`src/rtl/lcd_pkg.sv`:
```
// lcd_pkg: shared types and constants for the HD44780 character-LCD controller.
//   lcd_state_e        - controller FSM states
//   LCD_INIT_SEQ/LEN   - power-up instruction sequence (all written with RS=0)
//   LCD_CMD_CLEAR/HOME - the two slow instructions that need the long execution wait
//   lcd_max            - constant-expression helper for sizing the shared timer
//   lcd_is_long_cmd    - selects the long execution wait for a captured byte
package lcd_pkg;

  typedef enum logic [2:0] {
    S_PWRUP = 3'd0,
    S_SETUP = 3'd1,
    S_PULSE = 3'd2,
    S_HOLD  = 3'd3,
    S_WAIT  = 3'd4,
    S_IDLE  = 3'd5
  } lcd_state_e;

  localparam int LCD_INIT_LEN = 6;

  // Function set (8-bit, 2 lines) three times, display on, clear, entry mode.
  localparam logic [7:0] LCD_INIT_SEQ [LCD_INIT_LEN] = '{
    8'h38, 8'h38, 8'h38, 8'h0C, 8'h01, 8'h06
  };

  localparam logic [7:0] LCD_CMD_CLEAR = 8'h01;
  localparam logic [7:0] LCD_CMD_HOME  = 8'h02;

  function automatic int lcd_max(input int a, input int b);
    return (a > b) ? a : b;
  endfunction

  // Only instructions (RS=0) are slow; a data byte of 0x01/0x02 is an ordinary character.
  function automatic logic lcd_is_long_cmd(input logic rs, input logic [7:0] data);
    return !rs && ((data == LCD_CMD_CLEAR) || (data == LCD_CMD_HOME));
  endfunction

endpackage

```
`src/rtl/lcd_timer.sv`:
```
// lcd_timer: loadable down-counter shared by every controller state.
//   clk   - system clock
//   reset - synchronous active-high reset, clears the count
//   load  - load value into the counter (has priority over counting)
//   value - count to load; the owner loads (duration - 1)
//   done  - high while the count is zero
// The counter stops at zero, so done stays high until the next load.
module lcd_timer #(
  parameter int CW = 8
) (
  input  logic          clk,
  input  logic          reset,
  input  logic          load,
  input  logic [CW-1:0] value,
  output logic          done
);

  logic [CW-1:0] count;

  always_ff @(posedge clk) begin
    if (reset) begin
      count <= '0;
    end else if (load) begin
      count <= value;
    end else if (count != '0) begin
      count <= count - 1'b1;
    end
  end

  assign done = (count == '0);

endmodule

```
`src/rtl/lcd_ctrl.sv`:
```
// lcd_ctrl: byte-wide write port to an HD44780-compatible character LCD.
// After reset it powers the panel, waits T_PWRUP_CYC, replays the init sequence,
// then accepts one write at a time and plays it out with setup / enable-pulse /
// hold / execution timing.
//
// Handshake: a write is accepted at a rising edge where i_valid && o_ready.
// o_ready is registered and drops on the cycle after the accept; i_rs/i_data are
// sampled only on the accept edge, and i_valid while o_ready=0 is ignored (the
// sender holds the request until it is taken).
//
// Ports:
//   i_clk, i_reset      - clock, synchronous active-high reset
//   i_valid, o_ready    - write request / controller idle with init complete
//   i_rs, i_data        - register select (0 = instruction, 1 = data) and byte
//   o_init_done         - init sequence finished (sticky until reset)
//   o_lcd_on            - panel power/backlight enable
//   o_lcd_rs, o_lcd_rw, o_lcd_en, o_lcd_data - LCD pins (RW is always 0)
module lcd_ctrl
  import lcd_pkg::*;
#(
  parameter int T_PWRUP_CYC = 750000,
  parameter int T_SETUP_CYC = 4,
  parameter int T_EN_CYC    = 25,
  parameter int T_HOLD_CYC  = 4,
  parameter int T_CMD_CYC   = 2000,
  parameter int T_CLR_CYC   = 82000
) (
  input  logic       i_clk,
  input  logic       i_reset,
  input  logic       i_valid,
  output logic       o_ready,
  input  logic       i_rs,
  input  logic [7:0] i_data,
  output logic       o_init_done,
  output logic       o_lcd_on,
  output logic       o_lcd_rs,
  output logic       o_lcd_rw,
  output logic       o_lcd_en,
  output logic [7:0] o_lcd_data
);

  localparam int T_MAX = lcd_max(lcd_max(lcd_max(T_PWRUP_CYC, T_SETUP_CYC),
                                         lcd_max(T_EN_CYC, T_HOLD_CYC)),
                                 lcd_max(T_CMD_CYC, T_CLR_CYC));
  localparam int CW = $clog2(T_MAX) + 1;

  // Each state is entered with (duration - 1) loaded and leaves on the edge
  // that sees the count at zero, so it occupies exactly 'duration' cycles.
  localparam logic [CW-1:0] LD_PWRUP = CW'(T_PWRUP_CYC - 1);
  localparam logic [CW-1:0] LD_SETUP = CW'(T_SETUP_CYC - 1);
  localparam logic [CW-1:0] LD_EN    = CW'(T_EN_CYC - 1);
  localparam logic [CW-1:0] LD_HOLD  = CW'(T_HOLD_CYC - 1);
  localparam logic [CW-1:0] LD_CMD   = CW'(T_CMD_CYC - 1);
  localparam logic [CW-1:0] LD_CLR   = CW'(T_CLR_CYC - 1);

  localparam logic [2:0] LAST_IDX = 3'(LCD_INIT_LEN - 1);

  if ((T_PWRUP_CYC < 1) || (T_SETUP_CYC < 1) || (T_EN_CYC < 1) ||
      (T_HOLD_CYC < 1) || (T_CMD_CYC < 1) || (T_CLR_CYC < 1)) begin : g_bad_timing
    $error("lcd_ctrl: every timing parameter must be at least 1");
  end

  lcd_state_e    state, state_n;
  logic [2:0]    idx, idx_n, idx_inc;
  logic          ready_n, init_done_n, lcd_on_n, rs_n, en_n;
  logic [7:0]    data_n;
  logic          load;
  logic [CW-1:0] load_val;
  logic          done;

  lcd_timer #(.CW(CW)) u_timer (
    .clk   (i_clk),
    .reset (i_reset),
    .load  (load),
    .value (load_val),
    .done  (done)
  );

  assign idx_inc = idx + 3'd1;

  // State register and registered outputs.
  always_ff @(posedge i_clk) begin
    if (i_reset) begin
      state       <= S_PWRUP;
      idx         <= '0;
      o_ready     <= 1'b0;
      o_init_done <= 1'b0;
      o_lcd_on    <= 1'b0;
      o_lcd_rs    <= 1'b0;
      o_lcd_rw    <= 1'b0;
      o_lcd_en    <= 1'b0;
      o_lcd_data  <= 8'h00;
    end else begin
      state       <= state_n;
      idx         <= idx_n;
      o_ready     <= ready_n;
      o_init_done <= init_done_n;
      o_lcd_on    <= lcd_on_n;
      o_lcd_rs    <= rs_n;
      o_lcd_rw    <= 1'b0;
      o_lcd_en    <= en_n;
      o_lcd_data  <= data_n;
    end
  end

  // Next state and next registered outputs.
  always_comb begin
    state_n     = state;
    idx_n       = idx;
    ready_n     = 1'b0;
    init_done_n = o_init_done;
    lcd_on_n    = 1'b1;
    rs_n        = o_lcd_rs;
    data_n      = o_lcd_data;
    en_n        = 1'b0;
    load        = 1'b0;
    load_val    = '0;

    case (state)
      S_PWRUP: begin
        // o_lcd_on is still low only in the first cycle out of reset; that is
        // where the power-up wait is started (the timer comes out of reset at 0).
        if (!o_lcd_on) begin
          load     = 1'b1;
          load_val = LD_PWRUP;
        end else if (done) begin
          state_n  = S_SETUP;
          idx_n    = '0;
          rs_n     = 1'b0;
          data_n   = LCD_INIT_SEQ[0];
          load     = 1'b1;
          load_val = LD_SETUP;
        end
      end

      S_SETUP: begin
        if (done) begin
          state_n  = S_PULSE;
          en_n     = 1'b1;
          load     = 1'b1;
          load_val = LD_EN;
        end
      end

      S_PULSE: begin
        en_n = 1'b1;
        if (done) begin
          state_n  = S_HOLD;
          en_n     = 1'b0;
          load     = 1'b1;
          load_val = LD_HOLD;
        end
      end

      S_HOLD: begin
        if (done) begin
          state_n  = S_WAIT;
          load     = 1'b1;
          load_val = lcd_is_long_cmd(o_lcd_rs, o_lcd_data) ? LD_CLR : LD_CMD;
        end
      end

      S_WAIT: begin
        if (done) begin
          if (o_init_done) begin
            state_n = S_IDLE;
            ready_n = 1'b1;
          end else if (idx == LAST_IDX) begin
            state_n     = S_IDLE;
            ready_n     = 1'b1;
            init_done_n = 1'b1;
          end else begin
            state_n  = S_SETUP;
            idx_n    = idx_inc;
            rs_n     = 1'b0;
            data_n   = LCD_INIT_SEQ[idx_inc];
            load     = 1'b1;
            load_val = LD_SETUP;
          end
        end
      end

      S_IDLE: begin
        ready_n = 1'b1;
        if (i_valid && o_ready) begin
          state_n  = S_SETUP;
          ready_n  = 1'b0;
          rs_n     = i_rs;
          data_n   = i_data;
          load     = 1'b1;
          load_val = LD_SETUP;
        end
      end

      default: begin
        state_n = S_PWRUP;
      end
    endcase
  end

endmodule

```
`config.mk`:
```
export PLATFORM = asap7
export DESIGN_NAME = lcd_ctrl
export DESIGN_NICKNAME = d
export VERILOG_FILES = /design/src/rtl/lcd_pkg.sv /design/src/rtl/lcd_timer.sv /design/src/rtl/lcd_ctrl.sv
export SDC_FILE = /design/constraint.sdc
export NUM_CORES = 1
export LEC_CHECK = 0
export BUFFER_PORTS_ARGS = -buffer_cell BUFx2_ASAP7_75t_R
export CORE_UTILIZATION = 45
export CORNER = BC
export DETAILED_ROUTE_END_ITERATION = 7
export GPL_TIMING_DRIVEN = 0
export PLACE_DENSITY_LB_ADDON = 0.08
export SYNTH_ARGS = -nofsm -noshare
export SYNTH_HDL_FRONTEND = slang
export SYNTH_SLANG_ARGS = --single-unit
export TNS_END_PERCENT = 1
```
`constraint.sdc`:
```
# times in ps, capacitances in fF
create_clock -name i_clk -period 280 [get_ports i_clk]
set_input_delay 56 -clock i_clk [delete_from_list [all_inputs] [get_ports i_clk]]
set_output_delay 56 -clock i_clk [all_outputs]
set_load 1 [all_outputs]
```
==> results of run 1 <==
==> placed cells by master, fill, tap and decap left out, drive strengths merged <==
master   n
NAND2   14
AND4    17
OR2      2
XNOR2    6
OA31     2
NOR2     2
AOI221   2
INV     26
AND2    11
TIELO    1
OA21    13
NAND3    5
AOI211   5
OAI21    2
OAI22    1
NOR3     1
BUF     49
AO211    1
OR5      4
OR4      7
AND3    35
AO32     2
AOI21   23
AOI22    2
OA211    9
OA22     1
XOR2     6
DFFHQN  40
AO21     8
OR3     14
AND5     6
==> routing by layer <==
metal | part of all wire [%] | global-route usage [%] | routed length, µm
M4 | 5.6 | 1.91 | 42
M3 | 52 | 16.2 | 387
M5 | 1.9 | 1.60 | 14
M2 | 40 | 17.3 | 303
M6 | 0 | 0 | 0
M7 | 0 | 0 | 0
==> kinds of logic (layout without fill, tap and decap cells) <==
group                  after synthesis  in the layout  synth area share (%)
AND/OR/NAND/NOR                    118            118                  32.4
flip-flops                          40             40                  31.4
other                                1              1                 0.118
XOR/XNOR                            12             12                  5.18
AO/OA/AOI/OAI                       71             71                  23.6
buffers and inverters               44             75                  7.41
==> worst reg2reg max path: stages (launching register included) <==
cell	delay (ps)
DFFHQNx1	57
INVx1	30
AND5x1	37
OR5x1	36
BUFx6f	18
NAND2x2	14
OA31x2	25
==> cell usage after synthesis, types with 2 or more instances <==
master | count | area (µm²)
AND2x2 | 10 | 0.875
OR4x1 | 7 | 0.714
BUFx2 | 13 | 0.948
AO32x1 | 2 | 0.233
OR2x2 | 2 | 0.175
BUFx6f | 4 | 0.583
DFFHQNx1 | 40 | 11.7
AOI21x1 | 23 | 2.68
NAND2x1 | 11 | 0.962
NAND3x1 | 4 | 0.642
XOR2x2 | 6 | 0.962
AND3x4 | 2 | 0.408
NAND2x2 | 3 | 0.437
AND5x1 | 6 | 0.700
XNOR2x2 | 6 | 0.962
OR3x1 | 14 | 1.22
AOI211x1 | 5 | 0.875
AND3x1 | 32 | 2.80
AND4x1 | 16 | 1.63
AO21x1 | 8 | 0.700
OA211x2 | 9 | 1.05
NOR2x1 | 2 | 0.175
AOI22x1 | 2 | 0.292
OA31x2 | 2 | 0.437
OR5x1 | 4 | 0.467
OA21x2 | 13 | 1.33
INVx1 | 26 | 1.14
OAI21x1 | 2 | 0.233
AOI221x1 | 2 | 0.408
==> area by class of cell <==
cell class / count / share of cell area (%)
flip-flops and latches: 40 / 28.1
well taps: 66 / 4.63
multi-input cells: 201 / 54.7
plain buffers: 18 / 3.90
inverters: 26 / 2.74
tie cells: 1 / 0.105
repair buffers: 24 / 4.21
clock buffers: 7 / 1.62
==> state kept, by name, indices dropped and copies added (netlist names) <==
signal	count
state	3
u_timer.count	21
o_lcd_rs	1
o_lcd_data	8
o_ready	1
o_lcd_on	1
o_init_done	1
o_lcd_en	1
idx	3
==> power by group through the flow <==
| stage | Combinational, mW | Clock, mW | Sequential, mW |
|---|---|---|---|
| after floorplan | 0.0876 | 0 | 0.240 |
| after global placement | 0.100 | 0 | 0.241 |
| after detailed placement | 0.100 | 0 | 0.242 |
| after CTS | 0.101 | 0.125 | 0.233 |
| after global routing | 0.104 | 0.131 | 0.234 |
| final | 0.100 | 0.123 | 0.233 |
==> stage by stage <==
step / instance area (µm²) / util (%) / setup slack, ps / power [mW]
detailed placement: 40.9 / 50.8 / 55.0 / 0.342
global route: 41.5 / 51.7 / 51.2 / 0.470
CTS: 41.5 / 51.7 / 57.6 / 0.459
floorplan: 37.2 / - / 72.9 / 0.328
global placement: 40.9 / 50.8 / 55.5 / 0.342
finish: 41.5 / 51.7 / 58.3 / 0.457
==> how the worst min path moves through the flow <==
stage	to	from	cells past startpoint	slack, ps
3_3_place_gp	o_lcd_data[3]	o_lcd_data[3]	1	43
3_5_place_dp	o_lcd_data[3]	o_lcd_data[3]	1	43
4_1_cts	o_lcd_data[4]	i_reset	2	26
2_1_floorplan	o_lcd_data[3]	o_lcd_data[3]	1	41
6_report	o_lcd_data[4]	i_reset	2	26
5_1_grt	o_lcd_data[4]	i_reset	2	25
==> results.cfg, run 1 <==
[clocking]
ctsResizeCount = 0
ctsHtreeMaxLevel = 2
clkSlewWorstSetupHoldPaths_ps = 27
cts_buffers = 5
holdBufCountCts = 0
cts_setup_buffers = 0
cts_root_buf = BUFx2
clock-sinks = 40
clk_latency_ps = 40
cts_tree = done
cts.path.max_buffers = 2

[global_routing]
grt_overflow_total = 0
grt_pass1_vias = 2575
grt_pass1_wl_um = 1220
grt_max_degree = 12
grt_usage_pct = 7.66

[power]
power.density_nw_per_um2 = 11000
p_sw_mw = 0.130
pwr-share-clk_pct = 27.0
netSwitchingFraction_pct = 28.4
p_int_mw = 0.327
p_seq_share_pct = 51.0
p_leak_nw = 26.8
combPwrFrac_pct = 22.0
ir_drop_mv = 2.73

[timing]
fmax_mhz = 4510
slew_headroom_pct = 83.3
slew_violations = 0
rsz0062_at_grt = false
worst_slew_pin_slew_ps = 53.4
setup_tns_ps = 0
clock_skew_ps = 3.55
whs_ps = 25.8
setup_viol = 0
period_minus_slack_ps = 222
hold_viol = 0
timing.final.crit_share_pct = 79.2

[critical_path]
path_max_fanout = 8
crit_buf_inv = 2
crit_path_max_incr_delay_ps = 57
path_delay_family = simple AND/OR/NAND/NOR gates
critPathKind = reg -> reg
arrival_ps = 254
required_ps = 312
rrSetupSlack_ps = 58
cp_slowest_cell = DFFHQNx1
r2r_cells = 6
r2r-start = state[2]
startpoint = state[2]
worstSetupStartpointType = flip-flop
cp-endpoint = u_timer.count[16]
path_cells = INVx1, AND5x1, OR5x1, BUFx6f, NAND2x2, OA31x2
critical_path_depth = 6
cp-end-kind = flip-flop
r2r-end = u_timer.count[16]

[logic_synthesis]
ys_warn_count = 1
syn_area_um2 = 37.2
ys_seq_area_share_pct = 31.4
syn_inst = 286
yosysUniqueCellTypes = 39
syn_nets = 298
async_reset_ff_share_pct = 0
synth_ff_type = DFFHQNx1
ys_ff_latch = 40
avgSynthCellArea_um2 = 0.130

[placed_design]
dp.cells = 376
io_buffers = 24
dp_hpwl_um = 569
gp_congestion = 0.545

[job]
cap_violations = 0

[die]
dieArea_um2 = 123
fp-row-count = 33
start_util_pct = 46.3
dieHeight_um = 11.1
core-area_um2 = 80.4
die_w_um = 11.1
ios = 26

[routing]
drt_iter0_drc = 77
detail-route-antenna-nets = 0
postRouteWirelength_um = 749
wire_per_inst_um = 1.96
routed_via_density = 7.16
via_count = 2742
route.detailed.drc = 0
first_pass_iters = 3

[final_layout]
seqCellArea_um2 = 11.7
fin_cells = 383
diodes = 0
syn_to_final_growth_pct = 11.7
fill_cells = 448
nNetsFinal = 329
multi_input_area_um2 = 22.7
post_route_cells_drive_above_1_share_pct = 34.1

[worst_hold_path]
min_path_type = in -> reg

[run_status]
status = finished clean
No activity file was read; power rests on OpenSTA's default activity.
==> inputs of run 2 (changes only) <==
Settings changed: ABC_AREA set to 1.
Clock period 280 ps to 228 ps, I/O delays scaled along.
==> run 2 against run 1 <==
Compared with the run above: synthesized area barely moved; flip-flop and latch count did not move; worst hold slack got worse by 3.3 ps; sequential power rose by 23%; die area barely moved; non-clock buffer count rose by 17; critical endpoint is now o_lcd_data[6]; largest cell class unchanged; highest routed layer unchanged.
==> results.cfg, run 2 <==
[run_status]
status = finished clean

[logic_synthesis]
yosysMostFrequentCell = INVx1
syn_inst = 299
avgSynthCellArea_um2 = 0.124
async_reset_ff_share_pct = 0
ys_ff_latch = 40
syn_nets = 311
ys_warn_count = 1
ys_seq_area_share_pct = 31.4
synth_ff_type = DFFHQNx1
syn_area_um2 = 37.2
synth_top_area_share_pct = 31.4
netlist_top_cells_area = DFFHQNx1 (31%), AOI21x1 (7.8%), NAND2x1 (6.6%), NOR2x1 (5.6%), INVx1 (5.2%)
synth_common_cells = INVx1 (44), DFFHQNx1 (40), NAND2x1 (28)
yosysTopAreaCell = DFFHQNx1
yosysUniqueCellTypes = 31

[final_layout]
diodes = 0
final_common_cell = INVx1
top_regs = u_timer.count x21, o_lcd_data x8
post_route_cells_drive_above_1_share_pct = 41.2
regMostFlops = u_timer.count
largest_reg_flops = 21
layout_common_cells = INVx1 (41), DFFHQNx1 (36), BUFx2 (35)
nNetsFinal = 368
syn_to_final_growth_pct = 19.7

[placed_design]
io_buffers = 23
gp_congestion = 0.516
dp_slack_ps = -48.2
dp_hpwl_um = 497

[die]
start_util_pct = 46.3
dieArea_um2 = 123
dieHeight_um = 11.1
die_w_um = 11.1
core-area_um2 = 80.4
ios = 26
fp-row-count = 33

[clocking]
cts_buffers = 5
cts_root_buf = BUFx2
cts_tree = done
ctsHtreeMaxLevel = 2
holdBufCountCts = 0
clock-sinks = 40
clk_latency_ps = 39
clkSlewWorstSetupHoldPaths_ps = 26
cts.path.max_buffers = 2

[routing]
route.detailed.drc = 0
dr_wl_m3_um = 337
wire_per_inst_um = 1.53
first_pass_iters = 2
drt_iter0_drc = 22
drt-m2-wl_um = 264
via_count = 2502
detail-route-antenna-nets = 0
routed-wl-m4_um = 29
postRouteWirelength_um = 649
routed_via_density = 5.91

[global_routing]
grt_pass1_vias = 2403
grt_pass1_wl_um = 1100
grt_max_degree = 12
grt_usage_pct = 6.87
grt_overflow_total = 0

[critical_path]
critPathKind = reg -> reg
path_max_fanout = 10
worstSetupStartpointType = flip-flop
required_ps = 260
arrival_ps = 252
cp-end-kind = flip-flop

[power]
p_leak_nw = 30.1
power.density_nw_per_um2 = 12800
ir_drop_mv = 2.96

[timing]
timing.final.crit_share_pct = 96.3
setup_tns_ps = 0
clock_skew_ps = 3.63
rsz0062_at_grt = true
fmax_mhz = 4550
setup_viol = 0
slew_violations = 0
hold_viol = 0
slew_headroom_pct = 79.9
period_minus_slack_ps = 220
whs_ps = 22.6
worst_slew_pin_slew_ps = 64.4
worst_slack_ps = 8.45

[job]
cap_violations = 0

[worst_hold_path]
min_path_type = in -> reg
-- run 2: cell count changes after synthesis, moves of 9 or more --
| cell | change |
|---|---|
| AND4x1 | -15 |
| AND3x1 | -19 |
| NOR2x1 | +22 |
| NAND2x1 | +17 |
| OAI21x1 | +10 |
| OR3x1 | -13 |
| NOR2x2 | +13 |
| INVx1 | +18 |
| AO21x1 | +9 |
-- run 2: area by class of cell --
| cell class | instances | area [µm²] |
|---|---|---|
| Inverter | 45 | 2.04 |
| Tap cell | 66 | 1.92 |
| Timing Repair Buffer | 50 | 4.10 |
| Buffer | 9 | 1.01 |
| Sequential cell | 40 | 11.7 |
| Multi-Input combinational cell | 204 | 23.0 |
| Fill cell | 457 | 35.9 |
| Clock buffer | 8 | 0.627 |
| Tie cell | 1 | 0.0437 |
-- run 2: cell families after synthesis --
kind of cell | count (synthesis) | synth area share (%)
other cells | 1 | 0.118
flops | 40 | 31.4
xor+xnor | 15 | 6.47
compound gates | 69 | 20.1
simple gates | 120 | 34.1
buf+inv | 54 | 7.81
-- run 2: per-stage QoR --
stage | cell area, µm² | std cells | utilization, % | power, mW
3_3_place_gp | 40.8 | 388 | 50.7 | 0.424
3_5_place_dp | 40.8 | 388 | 50.7 | 0.424
2_1_floorplan | 37.2 | 299 | - | 0.410
6_report | 44.5 | 423 | 55.4 | 0.571
5_1_grt | 44.5 | 423 | 55.4 | 0.587
4_1_cts | 43.1 | 411 | 53.7 | 0.564
-- run 2: critical path, stage by stage (launching register included) --
cell and delay (ps):
DFFHQNx1 49, NAND2x2 17, NOR2x2 14, NAND2x2 18, NOR2x2 12, NAND2x2 16
BUFx3 18, NAND2x2 8, NAND2x2 10, BUFx6f 19, AO21x1 14, AND2x2 14
-- run 2: metal layers --
metal	up-vias	global-route usage, %	part of all wire [%]
M7	-	0	0
M6	0	0	0
M5	0	1.88	2.8
M4	25	1.77	4.5
M3	82	14.6	52
M2	1330	14.9	41
M1	1065	-	-
-- run 2: what timing repair did --
action	in CTS	in global routing
setup buffers	15	12
resized for setup	13	6
pin swaps	10	6
setup endpoints to repair	32	24
-- run 2: worst paths after layout --
path	start	end	slack, ps	cells after the start
worst min register to register	o_lcd_data[2]	o_lcd_data[2]	40	1
worst max register to register	u_timer.count[1]	o_lcd_data[6]	8	11
worst max-delay path	u_timer.count[1]	o_lcd_data[6]	8	11
worst min-delay path	i_reset	o_lcd_en	23	2
-- run 2: power by group --
group          internal, mW  switching, mW  leakage [nW]
registers             0.275         0.0103          6.67
clock network        0.0514         0.0878         0.391
logic                0.0693         0.0766          23.0
total                 0.396          0.175          30.1
==> inputs of run 3 (changes only) <==
Settings changed: CORE_UTILIZATION 45 to 46.
==> run 3 against run 2 <==
Compared with the run above: clock power about the same; routed wire length rose by 1.7%; worst setup slack worse by 5.4 ps; via count down 1.4%.
==> results.cfg, run 3 (synthesis gave the netlist of run 2 again) <==
[power]
ir_drop_mv = 2.73
p_leak_nw = 28.9
power.density_nw_per_um2 = 13000
p_total_mw = 0.565

[final_layout]
nNetsFinal = 361
post_route_cells_drive_above_1_share_pct = 39.1
top_regs = u_timer.count x21, o_lcd_data x8
regMostFlops = u_timer.count
largest_reg_flops = 21
layout_common_cells = INVx1 (42), BUFx2 (36), DFFHQNx1 (35)
diodes = 0
fill_cells = 444
finish.utilization_pct = 56.5
syn_to_final_growth_pct = 17.0
final_common_cell = INVx1
fin_cells = 414
multi_input_area_um2 = 22.8
seqCellArea_um2 = 11.7
design_area_um2 = 43.5

[placed_design]
dpl_cell_area_um2 = 40.7
dp.cells = 386
io_buffers = 23
dp_hpwl_um = 497
dp_slack_ps = -49.6
gp_congestion = 0.527

[routing]
drt_iter0_drc = 31
wire_per_inst_um = 1.59
via_count = 2466
dr_wl_m3_um = 337
routed_via_density = 5.96
routed-wl-m4_um = 33
first_pass_iters = 2
postRouteWirelength_um = 660
detail-route-antenna-nets = 0
route.detailed.drc = 0
drt-m2-wl_um = 271

[critical_path]
cp_slowest_cell = DFFHQNx1
critPathKind = reg -> reg
cp-end-kind = flip-flop
rrSetupSlack_ps = 3
crit_path_max_incr_delay_ps = 49
arrival_ps = 264
worstSetupStartpointType = flip-flop
path_max_fanout = 10
required_ps = 267
path_cells = NAND2x1, NOR2x2, NAND2x2, NOR2x2, NAND2x2, OAI21x1, INVx3, NAND2x2, OAI21x1, BUFx12f, NOR2x2

[global_routing]
grt_overflow_total = 0
grt_usage_pct = 7.00
grt_max_degree = 12
grt_pass1_vias = 2445
grt_pass1_wl_um = 1090

[timing]
fmax_mhz = 4450
clock_skew_ps = 3.56
period_minus_slack_ps = 225
setup_viol = 0
timing.final.crit_share_pct = 98.7
hold_viol = 0
worst_slack_ps = 3.06
slew_headroom_pct = 79.6
slew_violations = 0
rsz0062_at_grt = true
worst_slew_pin_slew_ps = 65.4

[clocking]
cts_buffers = 5
cts_root_buf = BUFx2
cts.path.max_buffers = 2
ctsHtreeMaxLevel = 2
holdBufCountCts = 0
cts_tree = done
clk_latency_ps = 40
clkSlewWorstSetupHoldPaths_ps = 29
clock-sinks = 40

[die]
dieArea_um2 = 121
dieHeight_um = 11.0
fp-row-count = 32
core-area_um2 = 77.0
start_util_pct = 48.3
ios = 26
die_w_um = 11.0

[job]
cap_violations = 0

[run_status]
status = finished clean

[worst_hold_path]
min_path_type = in -> reg
==> run 3: cell count changes in the layout (fill, tap and decap cells not counted), sizes merged <==
cell	before	now
BUF	67	60
==> run 3: layout make-up <==
cell class | instances | area share, %
plain buffers | 9 | 2.21
multi-input cells | 204 | 52.4
inverters | 45 | 4.66
flip-flops and latches | 40 | 27.0
clock buffers | 8 | 1.44
well taps | 64 | 4.29
repair buffers | 43 | 7.88
tie cells | 1 | 0.101
==> run 3: stage by stage <==
stage	TNS, ps	hold slack (ps)
floorplan	-261	37.0
global placement	-822	38.5
detailed placement	-879	39.1
CTS	0	21.6
global route	-76.0	21.8
finish	0	23.3
==> run 3: critical path, delay by kind of cell, from the launching register on <==
kind            cells  cell delay [ps]
simple gates        7               98
compound gates      2               38
buf+inv             2               33
flops               1               49
==> run 3: routing by layer <==
layer	share of wire [%]	up-vias	GRT usage, %
M7	0	-	0
M6	0	0	0
M5	2.6	0	1.99
M4	5.0	22	2.05
M3	51	70	14.8
M2	41	1323	15.0
M1	-	1051	-
==> run 3: repair_timing <==
action                                  in CTS  in global routing
gates resized for setup                     10                  3
endpoints found under the setup margin      30                 18
endpoints found under the hold margin        0                  0
setup buffers                               16                  4
cloned                                       0                  0
pin swaps                                    8                  6
==> run 3: final timing paths <==
kind / depth (start not counted) / to / from
worst max-delay path: 11 / u_timer.count[19] / u_timer.count[2]
worst min-delay path: 2 / u_timer.count[1] / i_reset
worst max register to register: 11 / u_timer.count[19] / u_timer.count[2]
worst min register to register: 1 / o_lcd_data[2] / o_lcd_data[2]
==> run 3: power breakdown <==
group | internal, mW | switching [mW]
logic | 0.0638 | 0.0749
registers | 0.276 | 0.0103
clock network | 0.0514 | 0.0885
